[config.mk]
export PLATFORM = ihp-sg13g2
export DESIGN_NAME = sprite_scan
export DESIGN_NICKNAME = d
export VERILOG_FILES = /design/src/rtl/pong_pkg.sv /design/src/rtl/span_counter.sv /design/src/rtl/sprite_scan.sv
export SDC_FILE = /design/constraint.sdc
export NUM_CORES = 1
export LEC_CHECK = 0
export BUFFER_PORTS_ARGS = -buffer_cell sg13g2_buf_2
export CORE_UTILIZATION = 46
export CTS_CLUSTER_SIZE = 4
export DETAILED_ROUTE_END_ITERATION = 12
export MAX_ROUTING_LAYER = Metal4
export PLACE_DENSITY = 0.76
export SLEW_MARGIN = 5
export SYNTH_ARGS = -nofsm -noshare
export SYNTH_HDL_FRONTEND = slang
export SYNTH_SLANG_ARGS = --single-unit
[constraint.sdc]
create_clock -name clk -period 1.45 [get_ports clk]
set_input_delay 0.145 -clock clk [delete_from_list [all_inputs] [get_ports clk]]
set_output_delay 0.145 -clock clk [all_outputs]
set_load 0.005 [all_outputs]
[src/rtl/pong_pkg.sv]
// Shared definitions for the VGA pong pipeline: screen geometry, coordinate
// width and the state encodings used by the sprite scan FSMs.
package pong_pkg;

    localparam int H_VISIBLE = 640;
    localparam int V_VISIBLE = 480;

    // Wide enough to address every visible pixel on either axis.
    localparam int COORD_W = $clog2((H_VISIBLE > V_VISIBLE) ? H_VISIBLE : V_VISIBLE);

    typedef enum logic [1:0] {
        V_IDLE   = 2'd0,
        V_ACTIVE = 2'd1,
        V_DONE   = 2'd2
    } v_state_e;

    typedef enum logic {
        H_IDLE   = 1'b0,
        H_ACTIVE = 1'b1
    } h_state_e;

endpackage

[src/rtl/span_counter.sv]
// One axis of a sprite footprint: detects the start position (clipping an
// off-screen origin into a start offset) and holds the index inside the span.
module span_counter
    import pong_pkg::*;
#(
    parameter  int N  = 8,
    parameter  int XW = COORD_W,
    localparam int IW = $clog2(N)
) (
    input  logic          clk,
    input  logic          reset,
    input  logic [XW-1:0] pos,
    input  logic [XW:0]   org,
    input  logic          load,
    input  logic          inc,
    input  logic          abort,
    output logic          start_hit,
    output logic          last,
    output logic [IW-1:0] idx
);

    localparam logic [XW:0] SPAN = (XW + 1)'(N);

    logic          org_neg;
    logic [XW:0]   skip;
    logic [IW-1:0] idx_d;
    logic [IW-1:0] idx_q;

    always_comb begin
        org_neg = org[XW];
        // An origin left of/above the screen enters at coordinate 0, already
        // skip pixels into the sprite; a skip of N or more leaves nothing visible.
        skip      = org_neg ? -org : '0;
        start_hit = org_neg ? ((pos == '0) && (skip < SPAN))
                            : ({1'b0, pos} == org);
        last      = (idx_q == IW'(N - 1));

        idx_d = idx_q;
        if (load) begin
            idx_d = skip[IW-1:0];
        end else if (abort) begin
            idx_d = '0;
        end else if (inc && !last) begin
            idx_d = idx_q + IW'(1);
        end
    end

    // NOTE: sequential state uses non-blocking assignments only, so every flop
    // samples the values computed before this edge.
    always_ff @(posedge clk or posedge reset) begin
        if (reset) begin
            idx_q <= '0;
        end else begin
            idx_q <= idx_d;
        end
    end

    assign idx = idx_q;

endmodule

[src/rtl/sprite_scan.sv]
// Rectangular sprite scan generator: latches the sprite origin once per frame
// and reports, one clock late, whether each raster pixel lies inside it.
module sprite_scan
    import pong_pkg::*;
#(
    parameter  int XW    = COORD_W,
    parameter  int SPR_W = 8,
    parameter  int SPR_H = 8,
    localparam int CW    = $clog2(SPR_W),
    localparam int RW    = $clog2(SPR_H)
) (
    input  logic          clk,
    input  logic          reset,
    input  logic          frame_start,
    input  logic [XW-1:0] screenx,
    input  logic [XW-1:0] screeny,
    input  logic [XW-1:0] pos_x,
    input  logic [XW-1:0] pos_y,
    input  logic          enable,
    output logic          scan,
    output logic [CW-1:0] col,
    output logic [RW-1:0] row
);

    localparam logic [XW:0] HALF_W = (XW + 1)'(SPR_W / 2);
    localparam logic [XW:0] HALF_H = (XW + 1)'(SPR_H / 2);

    logic [XW:0] org_x_d, org_x_q;
    logic [XW:0] org_y_d, org_y_q;
    logic        en_d, en_q;

    v_state_e v_state_d, v_state_q, v_from;
    h_state_e h_state_d, h_state_q, h_from;
    logic     scan_d, scan_q;

    logic          line_start;
    logic          row_load, row_inc, row_hit, row_last;
    logic          col_load, col_inc, col_hit, col_last;
    logic [RW-1:0] row_idx;
    logic [CW-1:0] col_idx;

    // The _d values double as this cycle's effective shadow, so a frame_start
    // cycle already scans against the origin it is latching.
    always_comb begin : shadow_next
        org_x_d = org_x_q;
        org_y_d = org_y_q;
        en_d    = en_q;
        if (frame_start) begin
            org_x_d = {1'b0, pos_x} - HALF_W;
            org_y_d = {1'b0, pos_y} - HALF_H;
            en_d    = enable;
        end
    end

    assign line_start = (screenx == '0);

    always_comb begin : v_fsm_next
        v_state_d = v_state_q;
        row_load  = 1'b0;
        row_inc   = 1'b0;
        v_from    = frame_start ? V_IDLE : v_state_q;
        if (frame_start) begin
            v_state_d = V_IDLE;
        end
        if (line_start) begin
            case (v_from)
                V_IDLE: begin
                    if (en_d && row_hit) begin
                        v_state_d = V_ACTIVE;
                        row_load  = 1'b1;
                    end
                end
                V_ACTIVE: begin
                    if (row_last) begin
                        v_state_d = V_DONE;
                    end else begin
                        row_inc = 1'b1;
                    end
                end
                default: v_state_d = v_from;
            endcase
        end
    end

    // A line start ends any run still open from the previous line (right clip)
    // and is then evaluated as a fresh entry point.
    always_comb begin : h_fsm_next
        h_state_d = H_IDLE;
        col_load  = 1'b0;
        col_inc   = 1'b0;
        h_from    = line_start ? H_IDLE : h_state_q;
        if (v_state_d == V_ACTIVE) begin
            case (h_from)
                H_IDLE: begin
                    if (col_hit) begin
                        h_state_d = H_ACTIVE;
                        col_load  = 1'b1;
                    end
                end
                H_ACTIVE: begin
                    if (!col_last) begin
                        h_state_d = H_ACTIVE;
                        col_inc   = 1'b1;
                    end
                end
                default: h_state_d = H_IDLE;
            endcase
        end
        scan_d = (h_state_d == H_ACTIVE);
    end

    span_counter #(
        .N  (SPR_H),
        .XW (XW)
    ) u_row (
        .clk       (clk),
        .reset     (reset),
        .pos       (screeny),
        .org       (org_y_d),
        .load      (row_load),
        .inc       (row_inc),
        .abort     (frame_start),
        .start_hit (row_hit),
        .last      (row_last),
        .idx       (row_idx)
    );

    span_counter #(
        .N  (SPR_W),
        .XW (XW)
    ) u_col (
        .clk       (clk),
        .reset     (reset),
        .pos       (screenx),
        .org       (org_x_d),
        .load      (col_load),
        .inc       (col_inc),
        .abort     (line_start),
        .start_hit (col_hit),
        .last      (col_last),
        .idx       (col_idx)
    );

    always_ff @(posedge clk or posedge reset) begin
        if (reset) begin
            org_x_q   <= '0;
            org_y_q   <= '0;
            en_q      <= 1'b0;
            v_state_q <= V_IDLE;
            h_state_q <= H_IDLE;
            scan_q    <= 1'b0;
        end else begin
            org_x_q   <= org_x_d;
            org_y_q   <= org_y_d;
            en_q      <= en_d;
            v_state_q <= v_state_d;
            h_state_q <= h_state_d;
            scan_q    <= scan_d;
        end
    end

    assign scan = scan_q;
    assign col  = col_idx;
    assign row  = row_idx;

endmodule

==> flow_summary.json <==
{
  "io_pins": 51,
  "whs_path_depth": 2,
  "synth_comb_area_leader": "simple AND/OR/NAND/NOR gates",
  "drv_fanout": 0,
  "hold_path.class": "input pin to flop",
  "yosysWarnings": 1,
  "fp.dieArea_um2": 17400,
  "tritoncts": "built",
  "failed_checks": "negative setup slack",
  "maxCapViolCount": 0,
  "status": "finished, violations left",
  "numCtsBuffers": 9,
  "overflow": 0,
  "ys_ff_latch": 32,
  "clockBufferDepth": 2,
  "antenna_left": 0,
  "syn_avg_cell_area_um2": 14.7,
  "dieHeight_um": 132,
  "setup_slack_ns": -0.0179,
  "place_inst": 424,
  "grt_pass1_wl_mm": 15.6,
  "diodes": 0,
  "rrSetupSlack_ns": 0.01,
  "layout.nets": 481,
  "rsz0062_at_grt": "yes",
  "clk_latency_ns": 0.21,
  "avgRoutedWirePerCell_um": 22.0,
  "yosys.area_share.xor_xnor": 0.0905,
  "rr_startpoint": "org_y_q[6]$_DFF_PP0_",
  "skew_ns": 0.00430,
  "finish.utilization": 0.613,
  "netlist_instances": 295,
  "worst-setup-path-type": "input pin to flop",
  "worstSetupEndpointType": "flop",
  "area_growth_pct": 29.1,
  "antenna_found_initial": 0,
  "final-instance-count-excl-fill": 435,
  "track_usage": 0.108,
  "layout_common_cells": "buf_1 (79), buf_2 (53), dfrbpq_1 (32)",
  "period_share": 1.01,
  "cts.sink_count": 32,
  "dr.pass1.iters": 4,
  "cp_max_fo": 6,
  "maxSlewViolCount": 0,
  "netlist-cell-type-count": 35,
  "fp.coreArea_um2": 9120,
  "cp_data_arrival_time_ns": 1.55,
  "first_global_vias": 2629,
  "yosysSeqAreaShare": 0.362,
  "dpl.hpwl_mm": 8.09,
  "hold_viol": 0,
  "synth_top_cell_area_share": 0.362,
  "relSlewSlack": 0.904,
  "finalSetupViolCount": 2,
  "syn_area_um2": 4330,
  "tns_ns": -0.0207,
  "fmax_mhz": 681,
  "die_w_um": 132,
  "viasPerCell": 5.87,
  "drc": 0,
  "layout_commonest_cell": "buf_1",
  "cp-start-kind": "input pin",
  "yosys.area.top_type": "dfrbpq_1",
  "place_congestion": 0.666,
  "required_ns": 1.53,
  "nFillCells": 501,
  "drt_iter0_markers": 150,
  "rows": 25,
  "power_mw": 2.07,
  "synth_compound_area_frac": 0.131,
  "hold_path_end": "en_q$_DFF_PP0_",
  "synth_simple_gate_area_frac": 0.292,
  "cts_root_buf": "buf_4",
  "synth-main-ff-cell": "dfrbpq_1",
  "reg2reg_to": "u_row.idx[2]$_DFFE_PP0P_",
  "min_period_ns": 1.47,
  "min_from": "enable",
  "final_layout_size_suffix_gt1_frac": 0.193,
  "r2r_cells": 8,
  "dr_total_vias": 2554,
  "clkTransAtPathRegs_ns": 0.04,
  "synth_mux_area_frac": 0.0674,
  "routed_wl_mm": 9.57,
  "portBuffers": 50,
  "grt_start_max_net_pins": 9,
  "p_leak_nw": 250,
  "worst_pin_slew_ns": 0.240,
  "p_per_area_nw_per_um2": 370,
  "htreeDepth": 3,
  "ir_drop_mv": 4.04,
  "syn_nets": 339,
  "taps": 0,
  "synth_area_leaders": "dfrbpq_1 (36%), mux2_1 (6.3%), xnor2_1 (5.7%), nand2_1 (4.4%), a21oi_1 (4.0%)",
  "initial_utilization": 0.475,
  "fin_area_um2": 5590,
  "place_area_um2": 5410
}
==> critical path, cell delays in order <==
cell	delay, ns
buf_2	0.06
nor4_1	0.19
nand3_1	0.17
buf_1	0.13
buf_1	0.13
nor2_1	0.16
nor2b_1	0.16
a221oi_1	0.11
buf_4	0.13
a21o_1	0.11
a21oi_1	0.08
==> registers in the layout (all words and copies together) (netlist names) <==
name / cells
org_x_q: 11
u_col.idx: 3
u_row.idx: 3
en_q: 1
org_y_q: 11
v_state_q: 2
scan: 1
==> worst max path at each step <==
stage / startpoint / endpoint / slack [ns]
2_1_floorplan: pos_y[3] / u_col.idx[1]$_DFFE_PP0P_ / 0.006
3_3_place_gp: frame_start / u_row.idx[0]$_DFFE_PP0P_ / -0.16
3_5_place_dp: screenx[8] / u_col.idx[2]$_DFFE_PP0P_ / -0.19
4_1_cts: org_y_q[6]$_DFF_PP0_ / u_row.idx[2]$_DFFE_PP0P_ / 0.002
5_1_grt: org_y_q[6]$_DFF_PP0_ / u_row.idx[2]$_DFFE_PP0P_ / -0.09
6_report: screenx[8] / u_col.idx[2]$_DFFE_PP0P_ / -0.02
==> cells in the mapped netlist, drive strengths merged, types with 8 or more instances <==
cell type and count:
mux2 16, nand3 11, nand2 26, a21oi 19, nor2b 11, xor2 10
nand2b 11, xnor2 17, nor3 12, inv 23, nor4 10, buf 9
dfrbpq 32, a22oi 8, o21ai 16, nor2 22
==> power by group <==
group	switching (mW)	internal, mW
sequential	0.0210	1.24
combinational	0.188	0.187
clock	0.204	0.227
==> kinds of logic after synthesis <==
logic type             after synthesis
AO/OA/AOI/OAI                       55
XOR/XNOR                            27
buffers and inverters               32
flip-flops                          32
multiplexers                        16
AND/OR/NAND/NOR                    133
==> area by class of cell <==
type | instances | area, um^2 | share of cell area
clock buffers | 9 | 131 | 0.0234
multi-input cells | 231 | 2550 | 0.456
inverters | 23 | 131 | 0.0234
flip-flops and latches | 32 | 1570 | 0.280
repair buffers | 140 | 1220 | 0.217
==> metrics by stage <==
| step | hold WS (ns) | worst slack, ns |
|---|---|---|
| after floorplan | 0.280 | 0.00586 |
| final | 0.138 | -0.0179 |
| after global routing | 0.128 | -0.0898 |
| after global placement | 0.302 | -0.160 |
| after detailed placement | 0.312 | -0.194 |
| after CTS | 0.130 | 0.00232 |
==> layer usage <==
layer	wire, um	global-route usage	up-vias
Metal5	0	-	-
Metal4	303	0.000813	0
Metal3	4280	0.120	63
Metal2	4980	0.198	1143
Metal1	-	-	1348
==> what timing repair did <==
action,in CTS,in global routing
pin swaps,3,12
resized for setup,1,4
hold buffers,0,0
setup endpoints to repair,7,8
setup buffers,0,2
(Power assumes the default switching activity.)
